<file path="config.mk">
export PLATFORM = asap7
export DESIGN_NAME = spi_slave_os
export DESIGN_NICKNAME = d
export VERILOG_FILES = /design/src/rtl/spi_slave_os_pkg.sv /design/src/rtl/spi_os_sync.sv /design/src/rtl/spi_slave_os.sv
export SDC_FILE = /design/constraint.sdc
export NUM_CORES = 1
export LEC_CHECK = 0
export ABC_AREA = 1
export BUFFER_PORTS_ARGS = -buffer_cell BUFx2_ASAP7_75t_R
export CELL_PAD_IN_SITES_DETAIL_PLACEMENT = 0
export CELL_PAD_IN_SITES_GLOBAL_PLACEMENT = 1
export CORE_UTILIZATION = 30
export CORNER = TC
export CTS_CLUSTER_DIAMETER = 50
export DETAILED_ROUTE_END_ITERATION = 7
export GPL_TIMING_DRIVEN = 0
export PLACE_DENSITY_LB_ADDON = 0.1
export SLEW_MARGIN = 20
export SYNTH_ARGS = -nofsm -noshare
export SYNTH_HDL_FRONTEND = slang
export SYNTH_SLANG_ARGS = --single-unit
</file>
<file path="constraint.sdc">
# times in ps, capacitances in fF
create_clock -name clk -period 380 [get_ports clk]
set_input_delay 76 -clock clk [delete_from_list [all_inputs] [get_ports clk]]
set_output_delay 76 -clock clk [all_outputs]
set_load 1 [all_outputs]
</file>
<file path="src/rtl/spi_slave_os_pkg.sv">
// Shared FSM encoding, defaults and counter sizing for the oversampled SPI slave.
package spi_slave_os_pkg;

    typedef enum logic [1:0] {
        IDLE   = 2'd0,
        ACTIVE = 2'd1,
        DONE   = 2'd2
    } state_t;

    localparam int M_DEF    = 16;
    localparam int SYNC_DEF = 2;

    function automatic int cnt_w(input int m);
        return $clog2(m + 2);
    endfunction

endpackage

</file>
<file path="src/rtl/spi_os_sync.sv">
// SYNC-deep synchronizer with a history flop producing rise/fall pulses.
module spi_os_sync
    import spi_slave_os_pkg::*;
#(
    parameter int   SYNC = SYNC_DEF,
    parameter logic RST  = 1'b0
) (
    input  logic clk_i,
    input  logic clr_n_i,
    input  logic d_i,
    output logic q_o,
    output logic rise_o,
    output logic fall_o
);

    logic [SYNC-1:0] sync_q;
    logic            hist_q;

    always_ff @(posedge clk_i) begin
        if (!clr_n_i) begin
            sync_q <= {SYNC{RST}};
            hist_q <= RST;
        end else begin
            sync_q <= {sync_q[SYNC-2:0], d_i};
            hist_q <= sync_q[SYNC-1];
        end
    end

    assign q_o    = sync_q[SYNC-1];
    assign rise_o = q_o & ~hist_q;
    assign fall_o = ~q_o & hist_q;

endmodule

</file>
<file path="src/rtl/spi_slave_os.sv">
// Oversampling SPI slave (CPOL=0, CPHA=0, MSB first) clocked by clk.
// Define SPI_SLAVE_OS_FRAME_ERR_EN to reject frames whose bit count is not M.
module spi_slave_os
    import spi_slave_os_pkg::*;
#(
    parameter int M    = M_DEF,
    parameter int SYNC = SYNC_DEF
) (
    input  logic         clk,
    input  logic         clr_n,
    input  logic         sclk,
    input  logic         mosi,
    input  logic         load,
    input  logic [M-1:0] DI,
    output logic         miso,
    output logic [M-1:0] DO,
    output logic         done,
    output logic         busy,
    output logic         err
);

    localparam int          CW     = cnt_w(M);
    localparam logic [CW-1:0] CNT_M  = CW'(M);
    localparam logic [CW-1:0] CNT_MX = CW'(M + 1);
    localparam logic [1:0]  SYNC_L = 2'(SYNC);

    logic sclk_lvl, sclk_rise, sclk_fall;
    logic mosi_lvl, mosi_rise, mosi_fall;
    logic load_lvl, load_rise, load_fall;
    logic unused_sync;

    spi_os_sync #(.SYNC(SYNC), .RST(1'b0)) u_sclk (
        .clk_i(clk), .clr_n_i(clr_n), .d_i(sclk),
        .q_o(sclk_lvl), .rise_o(sclk_rise), .fall_o(sclk_fall)
    );
    spi_os_sync #(.SYNC(SYNC), .RST(1'b0)) u_mosi (
        .clk_i(clk), .clr_n_i(clr_n), .d_i(mosi),
        .q_o(mosi_lvl), .rise_o(mosi_rise), .fall_o(mosi_fall)
    );
    spi_os_sync #(.SYNC(SYNC), .RST(1'b1)) u_load (
        .clk_i(clk), .clr_n_i(clr_n), .d_i(load),
        .q_o(load_lvl), .rise_o(load_rise), .fall_o(load_fall)
    );

    assign unused_sync = ^{sclk_lvl, mosi_rise, mosi_fall};

    state_t        state_q, state_d;
    logic [M-1:0]  tx_q, tx_d, rx_q, rx_d, do_q, do_d;
    logic [CW-1:0] cnt_q, cnt_d;
    logic          miso_q, miso_d, done_q, done_d, err_q, err_d;
    logic          armed_q, armed_d;
    logic [1:0]    flush_q, flush_d;
    logic          start;

    always_comb begin
        state_d = state_q;
        tx_d    = tx_q;
        rx_d    = rx_q;
        do_d    = do_q;
        cnt_d   = cnt_q;
        miso_d  = miso_q;
        done_d  = 1'b0;
        err_d   = 1'b0;
        // A frame may only open once load has been seen high after reset.
        flush_d = (flush_q == SYNC_L) ? flush_q : flush_q + 2'd1;
        armed_d = armed_q | ((flush_q == SYNC_L) & load_lvl);
        start   = armed_q & load_fall;

        unique case (state_q)
            IDLE: begin
                if (start) state_d = ACTIVE;
            end
            ACTIVE: begin
                if (load_rise) begin
                    state_d = DONE;
                end else if (sclk_rise) begin
                    rx_d = {rx_q[M-2:0], mosi_lvl};
                    if (cnt_q != CNT_MX) cnt_d = cnt_q + 1'b1;
                end else if (sclk_fall) begin
                    tx_d   = {tx_q[M-2:0], 1'b0};
                    miso_d = tx_q[M-2];
                end
            end
            DONE: begin
                state_d = start ? ACTIVE : IDLE;
`ifdef SPI_SLAVE_OS_FRAME_ERR_EN
                if (cnt_q == CNT_M) begin
                    do_d   = rx_q;
                    done_d = 1'b1;
                end else begin
                    err_d  = 1'b1;
                end
`else
                do_d   = rx_q;
                done_d = 1'b1;
`endif
            end
            default: state_d = IDLE;
        endcase

        if (start && state_q != ACTIVE) begin
            tx_d   = DI;
            miso_d = DI[M-1];
            cnt_d  = '0;
        end
    end

    always_ff @(posedge clk) begin
        if (!clr_n) begin
            state_q <= IDLE;
            tx_q    <= '0;
            rx_q    <= '0;
            do_q    <= '0;
            cnt_q   <= '0;
            miso_q  <= 1'b0;
            done_q  <= 1'b0;
            err_q   <= 1'b0;
            armed_q <= 1'b0;
            flush_q <= 2'd0;
        end else begin
            state_q <= state_d;
            tx_q    <= tx_d;
            rx_q    <= rx_d;
            do_q    <= do_d;
            cnt_q   <= cnt_d;
            miso_q  <= miso_d;
            done_q  <= done_d;
            err_q   <= err_d;
            armed_q <= armed_d;
            flush_q <= flush_d;
        end
    end

    assign miso = miso_q;
    assign DO   = do_q;
    assign done = done_q;
    assign err  = err_q;
    assign busy = (state_q == ACTIVE);

endmodule
</file>
* Yosys cells after proc, flatten, opt, wreduce, memory -nomap -nowiden
Cells that the tools add are included. Widths: inputs -> output; s select.
Storage, ports and cells: register bits 62, output and inout bits 20, word-level logic and storage cells 56, bits of input ports 21
Operators by class: add/subtract/negate cells 1, reduce and logical (&&, ||, !) cells 7, equality and inequality tests 8, muxes and demuxes 15, bitwise logic cells 12
Operator list (count):
- $mux 15 | 5
- $ne 2x1->1 const B | 4
- $mux 1 | 7
- $and 1x1->1 | 6
- $pmux 2 s3 | 1
- $not 1->1 | 5
- $eq 2x2->1 const B | 2
- $mux 2 | 2
- $reduce_and 4->1 | 1
- $reduce_bool 2->1 | 2
- $reduce_and 3->1 | 1
- $add 2x1->2 const B | 1
- $eq 2x1->1 const B | 1
- $logic_not 2->1 | 1
- $ne 2x2->1 const B | 1
- $reduce_and 2->1 | 1
- $logic_and 1x1->1 | 1
- $or 1x1->1 | 1

* Logic depth before layout (Yosys ltp)
Gate-level depths: netlist of the first run.
depth after elaboration 7, gate-level depth with buffers 7, gate-level depth less buffers 7

* By module
A second synthesis of the first run with hierarchy kept.
Second synthesis, totals: cell total of the unflattened synthesis 346, area, all modules 45.125 µm²
Modules (own cells, without submodules):
- spi_slave_os | area an instance 40.489 µm², cells an instance 313, times used 1
- spi_os_sync | area an instance 1.545 µm², cells an instance 11, times used 3

* Least setup slack after synthesis of the first run
OpenSTA, ideal clock, no wires.
kind register to register, start point register u_load.sync_q[1], end point register rx_q[0], data required time 358.4 ps, buffers on the path 1, data arrival time 216.4 ps, path slack 142.0 ps, cell stages (with the launch flop) 8, setup time 21.6 ps, cell sequence DFFHQNx1 -> INVx2 -> NAND2x1 -> NAND2x2 -> INVx4 -> BUFx3 -> AO21x1 -> AOI21x1
Between the ends: word-level cells in the longest chain between the ends 3
Ends and longest elaborated chain:
- from (decl) | line spi_os_sync.sv:16 | logic [SYNC-1:0] sync_q;
- from (signal assigned) | line spi_os_sync.sv:21 | sync_q <= {SYNC{RST}};
- from (signal assigned) | line spi_os_sync.sv:24 | sync_q <= {sync_q[SYNC-2:0], d_i};
- $and 1x1->1 | line spi_os_sync.sv:30 | assign rise_o = q_o & ~hist_q;
- $not 1->1 (no source line)
- $reduce_and 3->1 (no source line)
- to (signal assigned) | line spi_slave_os.sv:123 | rx_q <= rx_d;
- to (decl) | line spi_slave_os.sv:48 | logic [M-1:0] tx_q, tx_d, rx_q, rx_d, do_q, do_d;
No other way between the ends. A chain may end at the register's enable or synchronous reset.

* Worst setup path after layout of the first run
start point register state_q[1], end point output port busy
Between the ends: word-level cells in the longest chain between the ends 1
Ends and longest elaborated chain:
- from (decl) | line spi_slave_os.sv:47 | state_t state_q, state_d;
- from (signal assigned) | line spi_slave_os.sv:121 | state_q <= state_d;
- $eq 2x1->1 | line spi_slave_os.sv:138 | assign busy = (state_q == ACTIVE);
- to (decl) | line spi_slave_os.sv:18 | output logic busy,
No other way between the ends.

==> metrics.yaml, run 1 <==
run_status:
  status: "completed"
place:
  portBuffers: 39
  gp_congestion: 0.5012
  dp_hpwl_um: 564.8
global_route:
  grt-ovfl-total: 0
  grt_pass1_vias: 2677
  grt_max_degree: 11
  grt_pass1_wl_um: 1296
  grt_util_all_layers_pct: 5.412
die:
  initial_core_util_pct: 30.50
  fp-row-count: 44
  io-pin-count: 41
  die-width_um: 14.03
  core_sq_um: 142.4
  die_area_sq_um: 196.9
  die_h_um: 14.03
worst_setup_path:
  cp-start-kind: "flop"
  worstSetupPathType: "flop to output pin"
  critPathMaxFanout: 8
  worst-path-buf-inv: 2
  critPathTopFamily: "flip-flops"
  cp-end-kind: "output pin"
  critPathRequiredTime_ps: 304
  arrival_ps: 207
  crit_path_max_incr_delay_ps: 65
  crit_slowest_cell: "DFFHQNx1"
  crit_chain: "INVx3 -> NOR2x2 -> BUFx2"
clock_network:
  cts_setup_buffers: 0
  cts_sinks: 62
  tritoncts: "done"
  cts-root-buf: "BUFx4"
  ctsHoldBuffers: 0
  cts_resized: 0
  clk_path_buf_depth: 2
  path_clk_slew_ps: 21
  clock_latency_ps: 63
  cts_buffers: 9
  cts_max_level: 3
timing:
  timing.final.crit_share_pct: 74.46
  whs_ps: 30.81
  rsz0062_at_grt: "no"
  drv_slew: 0
  skew_ps: 3.562
  tightest_slew_ps: 69.55
  fin_setup_tns_ps: 0
  max_slew_margin_pct: 78.27
  max_freq_mhz: 3534
  finalHoldViolCount: 0
  period_needed_ps: 283.0
  setup_viol: 0
finish:
  area_growth_pct: 17.49
  fill_cells: 713
  antenna_cells: 0
  nNetsFinal: 394
  drive_above_1_share_pct: 29.89
yosys:
  synth_commonest_cells: "DFFHQNx1 (62), INVx1 (51), AOI21x1 (38), NOR2x1 (31), AO21x1 (26)"
  syn-num-nets: 344
  yosysTopAreaCellShare_pct: 41.62
  yosysTopAreaCell: "DFFHQNx1"
  synth_area_sq_um: 43.43
  synth_ff_type: "DFFHQNx1"
  synth.area.top_cells: "DFFHQNx1 (42%), AOI21x1 (10%), NAND3x2 (7.4%)"
  syn_avg_cell_area_sq_um: 0.1345
  yosysSeqAreaShare_pct: 41.62
  synth_cell_types: 28
  yosysWarnings: 1
  synth_cells: 323
  yosysMostFrequentCell: "DFFHQNx1"
  synth_seq_cells: 62
  async_flop_share_pct: 0
power_and_ir_drop:
  power_density_nw_per_um2: 7810
  ir_drop_uv: 2010
  p_leak_nw: 47.94
routing:
  first_iter_violations: 32
  drt_pre_antenna_iters: 2
  wire_per_inst_um: 1.710
  finalWirelength_um: 797
  ant_nets: 0
  route.detailed.drc: 0
  viasPerCell: 5.706
  num_vias: 2659
worst_hold_path:
  hold_path.class: "input pin to flop"
run:
  drv_cap: 0
final cells by class:
type / count / area [sq um] / area share (%)
multi-input cells: 186 / 20.97 / 41.09
inverters: 55 / 2.552 / 5.000
repair buffers: 39 / 2.843 / 5.571
well taps: 88 / 2.566 / 5.029
clock buffers: 16 / 2.187 / 4.286
flip-flops and latches: 62 / 18.08 / 35.43
plain buffers: 19 / 1.793 / 3.514
tie cells: 1 / 0.04374 / 0.08571
where the power goes:
| group | switching (W) | total (W) | internal, W |
|---|---|---|---|
| registers | 0.00000240 | 0.000198 | 0.000195 |
| clock network | 0.0000712 | 0.000178 | 0.000107 |
| logic | 0.0000131 | 0.0000223 | 0.00000909 |
| total | 0.0000867 | 0.000399 | 0.000312 |
cells in the final DEF, fill, tap and decap left out, types with 2 or more instances in the layout:
cell,count
NAND2x1,5
INVx1,51
NAND3x1,7
OR3x1,17
NAND2x2,2
AOI21x1,38
BUFx4f,3
BUFx2,53
BUFx10,2
AND3x1,22
OAI21x1,2
BUFx4,9
DFFHQNx1,62
NAND3x2,11
NOR3x1,2
AO21x1,26
BUFx3,4
OA21x2,16
NOR2x1,31
AND2x2,3
metrics by stage:
| stage | cell area (sq um) | utilization (%) | std cells | setup WS, ps | total power (W) |
|---|---|---|---|---|---|
| 3_5_place_dp | 48.84 | 34.30 | 450 | 113.4 | 0.0002284 |
| 5_1_grt | 51.03 | 35.83 | 466 | 86.51 | 0.0004096 |
| 3_3_place_gp | 48.84 | 34.30 | 450 | 113.7 | 0.0002283 |
| 2_1_floorplan | 43.43 | - | 323 | 142.0 | 0.0002219 |
| 6_report | 51.03 | 35.83 | 466 | 97.04 | 0.0003985 |
| 4_1_cts | 51.03 | 35.83 | 466 | 92.19 | 0.0004027 |
worst paths after layout:
check | depth (start not counted) | slack (ps) | from | to
worst min-delay path | 2 | 31 | sclk | u_sclk.sync_q[0]
worst max register to register | 5 | 122 | state_q[0] | DO[13]
worst min register to register | 1 | 46 | u_load.sync_q[0] | u_load.sync_q[1]
worst max-delay path | 3 | 97 | state_q[1] | busy
routing by layer:
layer | share of wire, % | wire (um) | up-vias | track usage, %
M1 | - | - | 1128 | -
M2 | 46 | 364 | 1418 | 12.36
M3 | 45 | 356 | 84 | 9.765
M4 | 5.8 | 46 | 29 | 2.582
M5 | 3.6 | 29 | 0 | 1.868
M6 | 0 | 0 | 0 | 0
M7 | 0 | 0 | - | 0
state kept, by name, summed over array words and instances (netlist names), 2 cells and up:
register	flops
state_q	2
tx_q	15
DO	16
rx_q	16
u_load.sync_q	2
flush_q	2
u_sclk.sync_q	2
u_mosi.sync_q	2
cells by family after synthesis:
| logic type | count (synthesis) | synth area share (%) |
|---|---|---|
| buf+inv | 74 | 10.00 |
| compound gates | 82 | 19.74 |
| other cells | 1 | 0.1007 |
| simple gates | 104 | 28.53 |
| flops | 62 | 41.62 |
(Power assumes the default switching activity.)
==> run 2, diff against run 1 <==
--- a/config.mk
+++ b/config.mk
@@ -5,7 +5,7 @@
 export SDC_FILE = /design/constraint.sdc
 export NUM_CORES = 1
 export LEC_CHECK = 0
-export ABC_AREA = 1
+export ABC_AREA = 0
 export BUFFER_PORTS_ARGS = -buffer_cell BUFx2_ASAP7_75t_R
 export CELL_PAD_IN_SITES_DETAIL_PLACEMENT = 0
 export CELL_PAD_IN_SITES_GLOBAL_PLACEMENT = 1
==> constraint.sdc (replaced) <==
# times in ps, capacitances in fF
create_clock -name clk -period 260 [get_ports clk]
set_input_delay 52 -clock clk [delete_from_list [all_inputs] [get_ports clk]]
set_output_delay 52 -clock clk [all_outputs]
set_load 1 [all_outputs]
==> run 2 against run 1 <==
Against the previous run: core utilization increased by 0.73 points; final cell count decreased by 5.6%; sequential share of layout area increased by 4.2 points; area after synthesis decreased by 11%; critical path depth increased by 3; count of clock-buffer cells in the layout unchanged; critical path type is now flop to flop; critical endpoint is now tx_q[12]; highest routed layer unchanged.
==> metrics.yaml, run 2 <==
run_status:
  status: "completed"  # unchanged
yosys:
  synth_area_sq_um: 38.62  # was 43.43 sq um
  yosysWarnings: 1  # unchanged
  async_flop_share_pct: 0  # unchanged
  yosysMostFrequentCell: "DFFHQNx1"  # unchanged
  yosysTopAreaCellShare_pct: 46.81  # was 41.62%
  synth_cells: 301  # was 323
  synth_ff_type: "DFFHQNx1"  # unchanged
  synth_commonest_cells: "DFFHQNx1 (62), INVx1 (59), OA211x2 (33), AO32x1 (30), AND2x2 (23)"  # was DFFHQNx1 (62), INVx1 (51), AOI21x1 (38), NOR2x1 (31), AO21x1 (26)
  synth_cell_types: 22  # was 28
  synth_seq_cells: 62  # unchanged
  synth.area.top_cells: "DFFHQNx1 (47%), OA211x2 (10%), AO32x1 (9.1%)"  # was DFFHQNx1 (42%), AOI21x1 (10%), NAND3x2 (7.4%)
  syn-num-nets: 322  # was 344
  syn_avg_cell_area_sq_um: 0.1283  # was 0.1345 sq um
  yosysSeqAreaShare_pct: 46.81  # was 41.62%
  yosysTopAreaCell: "DFFHQNx1"  # unchanged
finish:
  final_common_cell: "DFFHQNx1"  # unchanged
  final_cells: 440  # was 466
  fill_cells: 665  # was 713
  nNetsFinal: 374  # was 394
  layout_common_cells: "DFFHQNx1 (62), BUFx2 (60), INVx1 (59)"  # was DFFHQNx1 (62), BUFx2 (53), INVx1 (51)
  antenna_cells: 0  # unchanged
  area_growth_pct: 18.27  # was 17.49%
  drive_above_1_share_pct: 43.30  # was 29.89%
  fin_util_pct: 36.56  # was 35.83%
worst_setup_path:
  critPathMaxFanout: 10  # was 8
  cp-end-kind: "flop"  # was output pin
  cp-start-kind: "flop"  # unchanged
  rr_startpoint: "state_q[1]"  # was state_q[0]
  crit_slowest_cell: "DFFHQNx1"  # unchanged
  ff2ff_setup_slack_ps: 17  # was 122 ps
  crit_path_start: "state_q[1]"  # unchanged
  arrival_ps: 292  # was 207 ps
  crit_chain: "BUFx4f -> OA211x2 -> BUFx6f -> NAND2x2 -> BUFx2 -> AO32x1"  # was INVx3 -> NOR2x2 -> BUFx2
  worstSetupPathType: "flop to flop"  # was flop to output pin
  critPathRequiredTime_ps: 309  # was 304 ps
  crit_path_max_incr_delay_ps: 53  # was 65 ps
routing:
  wl_m3_um: 384  # was 356 um
  wire_per_inst_um: 1.873  # was 1.710 um
  first_iter_violations: 60  # was 32
  viasPerCell: 6.252  # was 5.706
  route.detailed.drc: 0  # unchanged
  drt_pre_antenna_iters: 4  # was 2
  ant_nets: 0  # unchanged
  num_vias: 2751  # was 2659
  wirelength_m2_um: 354  # was 364 um
  finalWirelength_um: 824  # was 797 um
  wl_m4_um: 53  # was 46 um
place:
  dp_cells: 421  # was 450
  gp_congestion: 0.4978  # was 0.5012
  portBuffers: 38  # was 39
  dp_hpwl_um: 564  # was 564.8 um
  dp_slack_ps: -0.7853  # was 113.4 ps
power_and_ir_drop:
  p_leak_nw: 45.63  # was 47.94 nW
  p_comb_share_pct: 6.8  # was 5.6%
  p_int_w: 0.0004053  # was 0.0003118 W
  p_seq_share_pct: 55.8  # was 49.6%
  ir_drop_uv: 3555  # was 2010 uV
  power_density_nw_per_um2: 11460  # was 7810 nW/um^2
  switching_share_pct: 22.58  # was 21.76%
  p_sw_w: 0.0001183  # was 0.00008671 W
  p_clk_share_pct: 37.4  # was 44.8%
timing:
  tightest_slew_ps: 71.09  # was 69.55 ps
  rsz0062_at_grt: "no"  # unchanged
  setup_viol: 0  # unchanged
  finalHoldViolCount: 0  # unchanged
  timing.final.crit_share_pct: 93.28
  drv_slew: 0  # unchanged
  period_needed_ps: 242.5
  skew_ps: 3.423  # was 3.562 ps
  max_slew_margin_pct: 77.78  # was 78.27%
  max_freq_mhz: 4123
  setup_slack_ps: 17.47  # was 97.04 ps
global_route:
  grt-ovfl-total: 0  # unchanged
  grt_max_degree: 11  # unchanged
  grt_util_all_layers_pct: 5.976  # was 5.412%
  grt_pass1_wl_um: 1312  # was 1296 um
  grt_pass1_vias: 2668  # was 2677
die:
  io-pin-count: 41  # unchanged
  fp-row-count: 41  # was 44
  die-width_um: 13.35  # was 14.03 um
  core_sq_um: 124.9  # was 142.4 sq um
  die_h_um: 13.35  # was 14.03 um
  initial_core_util_pct: 30.91  # was 30.50%
  die_area_sq_um: 178.1  # was 196.9 sq um
clock_network:
  cts-root-buf: "BUFx4"  # unchanged
  cts_buffers: 9  # unchanged
  ctsHoldBuffers: 0  # unchanged
  clock_latency_ps: 61  # was 63 ps
  cts_max_level: 3  # unchanged
  tritoncts: "done"  # unchanged
  path_clk_slew_ps: 20  # was 21 ps
  clk_path_buf_depth: 2  # unchanged
  cts_sinks: 62  # unchanged
run:
  drv_cap: 0  # unchanged
worst_hold_path:
  hp-start: "sclk"  # unchanged
  hold_path.class: "input pin to flop"  # unchanged
## run 2: area by class of cell
type	instances	area, sq um	share of cell area, %
Clock buffer	16	1.560	3.415
Tie cell	1	0.04374	0.09575
Tap cell	82	2.391	5.235
Inverter	60	2.654	5.809
Timing Repair Buffer	42	3.120	6.831
Sequential cell	62	18.08	39.58
Multi-Input combinational cell	153	15.76	34.50
Buffer	24	2.070	4.532
## run 2: worst max-delay path: cells and delay by family (launching register included)
family / cells / cell delay (ps)
AND/OR/NAND/NOR: 1 / 20
buffers and inverters: 3 / 85
flip-flops: 1 / 53
AO/OA/AOI/OAI: 2 / 69
## run 2: path summary, 6_finish.rpt
path / depth (start not counted) / endpoint
worst max register to register: 6 / tx_q[12]
worst min register to register: 1 / u_load.sync_q[1]
worst max-delay path: 6 / tx_q[12]
worst min-delay path: 2 / u_sclk.sync_q[0]
## run 2: power groups by stage
stage | registers, W | logic [W] | clock network [W]
after detailed placement | 0.000304 | 0.0000355 | 0
final | 0.000292 | 0.0000358 | 0.000196
after global placement | 0.000304 | 0.0000355 | 0
after floorplan | 0.000303 | 0.0000260 | 0
after global routing | 0.000292 | 0.0000381 | 0.000209
after CTS | 0.000292 | 0.0000360 | 0.000201
## run 2: stage by stage
step	hold WS [ps]	setup TNS, ps	power, W	cell area (sq um)
detailed placement	45.91	-2.434	0.0003390	43.78
global route	2.535	0	0.0005394	45.68
floorplan	45.68	0	0.0003292	38.62
finish	8.359	0	0.0005236	45.68
CTS	4.974	0	0.0005292	45.58
global placement	46.30	-7.813	0.0003390	43.78
## run 2: timing repair
item,CTS,global route
setup endpoints to repair,1,3
pin swaps,1,0
setup buffers,2,2
resized for setup,1,0
## run 2: logic make-up (layout without fill, tap and decap cells)
logic type,after synthesis,count (layout),synth area share [%]
xor gates and xnor gates,1,1,0.4153
DFF,62,62,46.81
buffers and inverters,85,142,12.42
and+or+nand+nor,60,60,13.93
AOI/OAI and AO/OA,92,92,26.31
other,1,1,0.1133
## run 2: layer usage
metal  GRT usage [%]  vias to the layer above  part of all wire (%)
M7                 0                        -                     0
M2             12.79                     1470                    43
M3             11.51                      111                    47
M5             2.876                        0                   3.9
M1                 -                     1139                     -
M6                 0                        0                     0
M4             2.260                       31                   6.4
==> run 3, diff against run 2 <==
--- a/config.mk
+++ b/config.mk
@@ -14,7 +14,9 @@
 export CTS_CLUSTER_DIAMETER = 50
 export DETAILED_ROUTE_END_ITERATION = 7
 export GPL_TIMING_DRIVEN = 0
+export HOLD_SLACK_MARGIN = 6.0
 export PLACE_DENSITY_LB_ADDON = 0.1
+export SETUP_SLACK_MARGIN = 20.0
 export SLEW_MARGIN = 20
 export SYNTH_ARGS = -nofsm -noshare
 export SYNTH_HDL_FRONTEND = slang
==> run 3 against run 2 <==
Against the previous run: hold slack gained 4.0 ps; critical path depth did not move; fmax increased by 4.2%; sequential power is essentially flat; worst setup slack better by 9.9 ps; critical endpoint is now rx_q[12]; largest power group unchanged.
==> metrics.yaml, run 3 (synthesized netlist as in run 2, its figures left out) <==
run_status:
  status: "completed"  # unchanged
worst_hold_path:
  hold_path.class: "input pin to flop"  # unchanged
  hp-start: "load"  # was sclk
worst_setup_path:
  critPathMaxFanout: 10  # unchanged
  critPathRequiredTime_ps: 310  # was 309 ps
  crit_chain: "INVx3 -> OA211x2 -> BUFx6f -> NAND2x2 -> BUFx4f -> OA211x2"  # was BUFx4f -> OA211x2 -> BUFx6f -> NAND2x2 -> BUFx2 -> AO32x1
  cpMostUsedCell: "OA211x2"
  worstSetupPathType: "flop to flop"  # unchanged
  crit_slowest_cell: "DFFHQNx1"  # unchanged
  cp-start-kind: "flop"  # unchanged
  arrival_ps: 282  # was 292 ps
  cp-end-kind: "flop"  # unchanged
  crit_path_start: "state_q[0]"  # was state_q[1]
  crit_path_max_incr_delay_ps: 62  # was 53 ps
  critPathTopFamily: "compound AO/OA/AOI/OAI gates"  # was buffers and inverters
  rr_startpoint: "state_q[0]"  # was state_q[1]
  worst-path-buf-inv: 3  # unchanged
routing:
  wl_m4_um: 50  # was 53 um
  route.detailed.drc: 0  # unchanged
  wirelength_m2_um: 354  # unchanged
  top_layer: "M5"  # unchanged
  wire_per_inst_um: 1.854  # was 1.873 um
  first_iter_violations: 63  # was 60
  finalWirelength_um: 823  # was 824 um
  num_vias: 2735  # was 2751
  ant_nets: 0  # unchanged
  wl_m3_um: 385  # was 384 um
  viasPerCell: 6.160  # was 6.252
  drt_pre_antenna_iters: 4  # unchanged
clock_network:
  path_clk_slew_ps: 20  # about the same
  cts_max_level: 3  # unchanged
  tritoncts: "done"  # unchanged
  cts_sinks: 62  # unchanged
  cts_buffers: 9  # unchanged
  clk_path_buf_depth: 2  # unchanged
  cts-root-buf: "BUFx4"  # unchanged
  clock_latency_ps: 62  # was 61 ps
timing:
  max_slew_margin_pct: 84.98  # was 77.78%
  timing.final.crit_share_pct: 89.49  # was 93.28%
  tightest_slew_ps: 48.07  # was 71.09 ps
  whs_ps: 12.35  # was 8.359 ps
  drv_slew: 0  # unchanged
  setup_viol: 0  # unchanged
  finalHoldViolCount: 0  # unchanged
  skew_ps: 3.812  # was 3.423 ps
  rsz0062_at_grt: "yes"  # was no
  period_needed_ps: 232.7  # was 242.5 ps
  max_freq_mhz: 4298  # was 4123 MHz
die:
  io-pin-count: 41  # unchanged
  die_h_um: 13.35  # unchanged
  fp-row-count: 41  # unchanged
  initial_core_util_pct: 30.91  # unchanged
  die-width_um: 13.35  # unchanged
  die_area_sq_um: 178.1  # unchanged
  core_sq_um: 124.9  # unchanged
finish:
  nNetsFinal: 378  # was 374
  final_common_cell: "DFFHQNx1"  # unchanged
  drive_above_1_share_pct: 44.75  # was 43.30%
  layout_common_cells: "DFFHQNx1 (61), INVx1 (58), BUFx2 (58)"  # was DFFHQNx1 (62), BUFx2 (60), INVx1 (59)
  antenna_cells: 0  # unchanged
  fin_util_pct: 36.99  # was 36.56%
  area_growth_pct: 19.67  # was 18.27%
power_and_ir_drop:
  p_leak_nw: 46.96  # was 45.63 nW
  switching_share_pct: 22.53  # was 22.58%
  power_density_nw_per_um2: 11340  # was 11460 nW/um^2
  p_seq_share_pct: 55.8  # about the same
  p_sw_w: 0.0001180  # was 0.0001183 W
  p_int_w: 0.0004059  # was 0.0004053 W
  ir_drop_uv: 3543  # was 3555 uV
  p_clk_share_pct: 37.3  # was 37.4%
  p_comb_share_pct: 7.0  # was 6.8%
  total_power_w: 0.0005240  # was 0.0005236 W
global_route:
  grt-ovfl-total: 0  # unchanged
  grt_pass1_wl_um: 1314  # was 1312 um
  grt_max_degree: 11  # unchanged
  grt_pass1_vias: 2687  # was 2668
  grt_util_all_layers_pct: 5.992  # was 5.976%
place:
  gp_congestion: 0.4978  # unchanged
  portBuffers: 38  # unchanged
  dp_hpwl_um: 564  # unchanged
run:
  drv_cap: 0  # unchanged
==> run 3: changes by cell type in the layout (fill, tap and decap cells not counted), sizes merged <==
cell,delta
BUF,+4
==> run 3: area by class of cell <==
cell class	count	area, sq um
fillers	652	78.72
flip-flops and latches	62	18.09
multi-input cells	153	15.83
repair buffers	45	3.368
inverters	60	2.668
well taps	82	2.391
plain buffers	25	2.260
clock buffers	16	1.560
tie cells	1	0.04374
==> run 3: power groups by stage <==
stage          registers (W)  clock network [W]  logic [W]
2_1_floorplan       0.000303                  0  0.0000260
3_3_place_gp        0.000304                  0  0.0000355
4_1_cts             0.000292           0.000201  0.0000367
5_1_grt             0.000292           0.000209  0.0000388
3_5_place_dp        0.000304                  0  0.0000355
6_report            0.000292           0.000195  0.0000365
==> run 3: final timing paths <==
kind,endpoint,slack (ps),cells after the start
worst min register to register,u_sclk.sync_q[1],43,1
worst max-delay path,rx_q[12],27,6
worst min-delay path,u_load.sync_q[0],12,2
worst max register to register,rx_q[12],27,6
==> run 3: what timing repair did <==
action                                  CTS  global route
hold buffers                              2             0
gates cloned                              0             0
endpoints found under the hold margin     2             0
pin swaps                                 1             2
setup buffers                             4             1
endpoints found under the setup margin   41            33
resized for setup                         4             8
==> run 3: per-layer routing <==
layer  vias to the layer above  track usage, %
M1                        1147               -
M2                        1454           12.66
M3                         102           11.64
M4                          32           2.305
M5                           0           2.876
M6                           0               0
M7                           -               0
==> run 3: per-stage QoR <==
stage / area, sq um / worst slack [ps] / TNS (ps) / instances
2_1_floorplan: 38.62 / 21.73 / 0 / 301
3_3_place_gp: 43.78 / -1.308 / -7.813 / 421
3_5_place_dp: 43.78 / -0.7853 / -2.434 / 421
4_1_cts: 45.96 / 20.10 / 0 / 443
5_1_grt: 46.22 / 18.55 / 0 / 444
6_report: 46.22 / 27.32 / 0 / 444
==> run 3: worst register-to-register path: stages, from the launching register on <==
cell and delay (ps):
DFFHQNx1 62, INVx3 15, OA211x2 41, BUFx6f 23
NAND2x2 21, BUFx4f 29, OA211x2 29
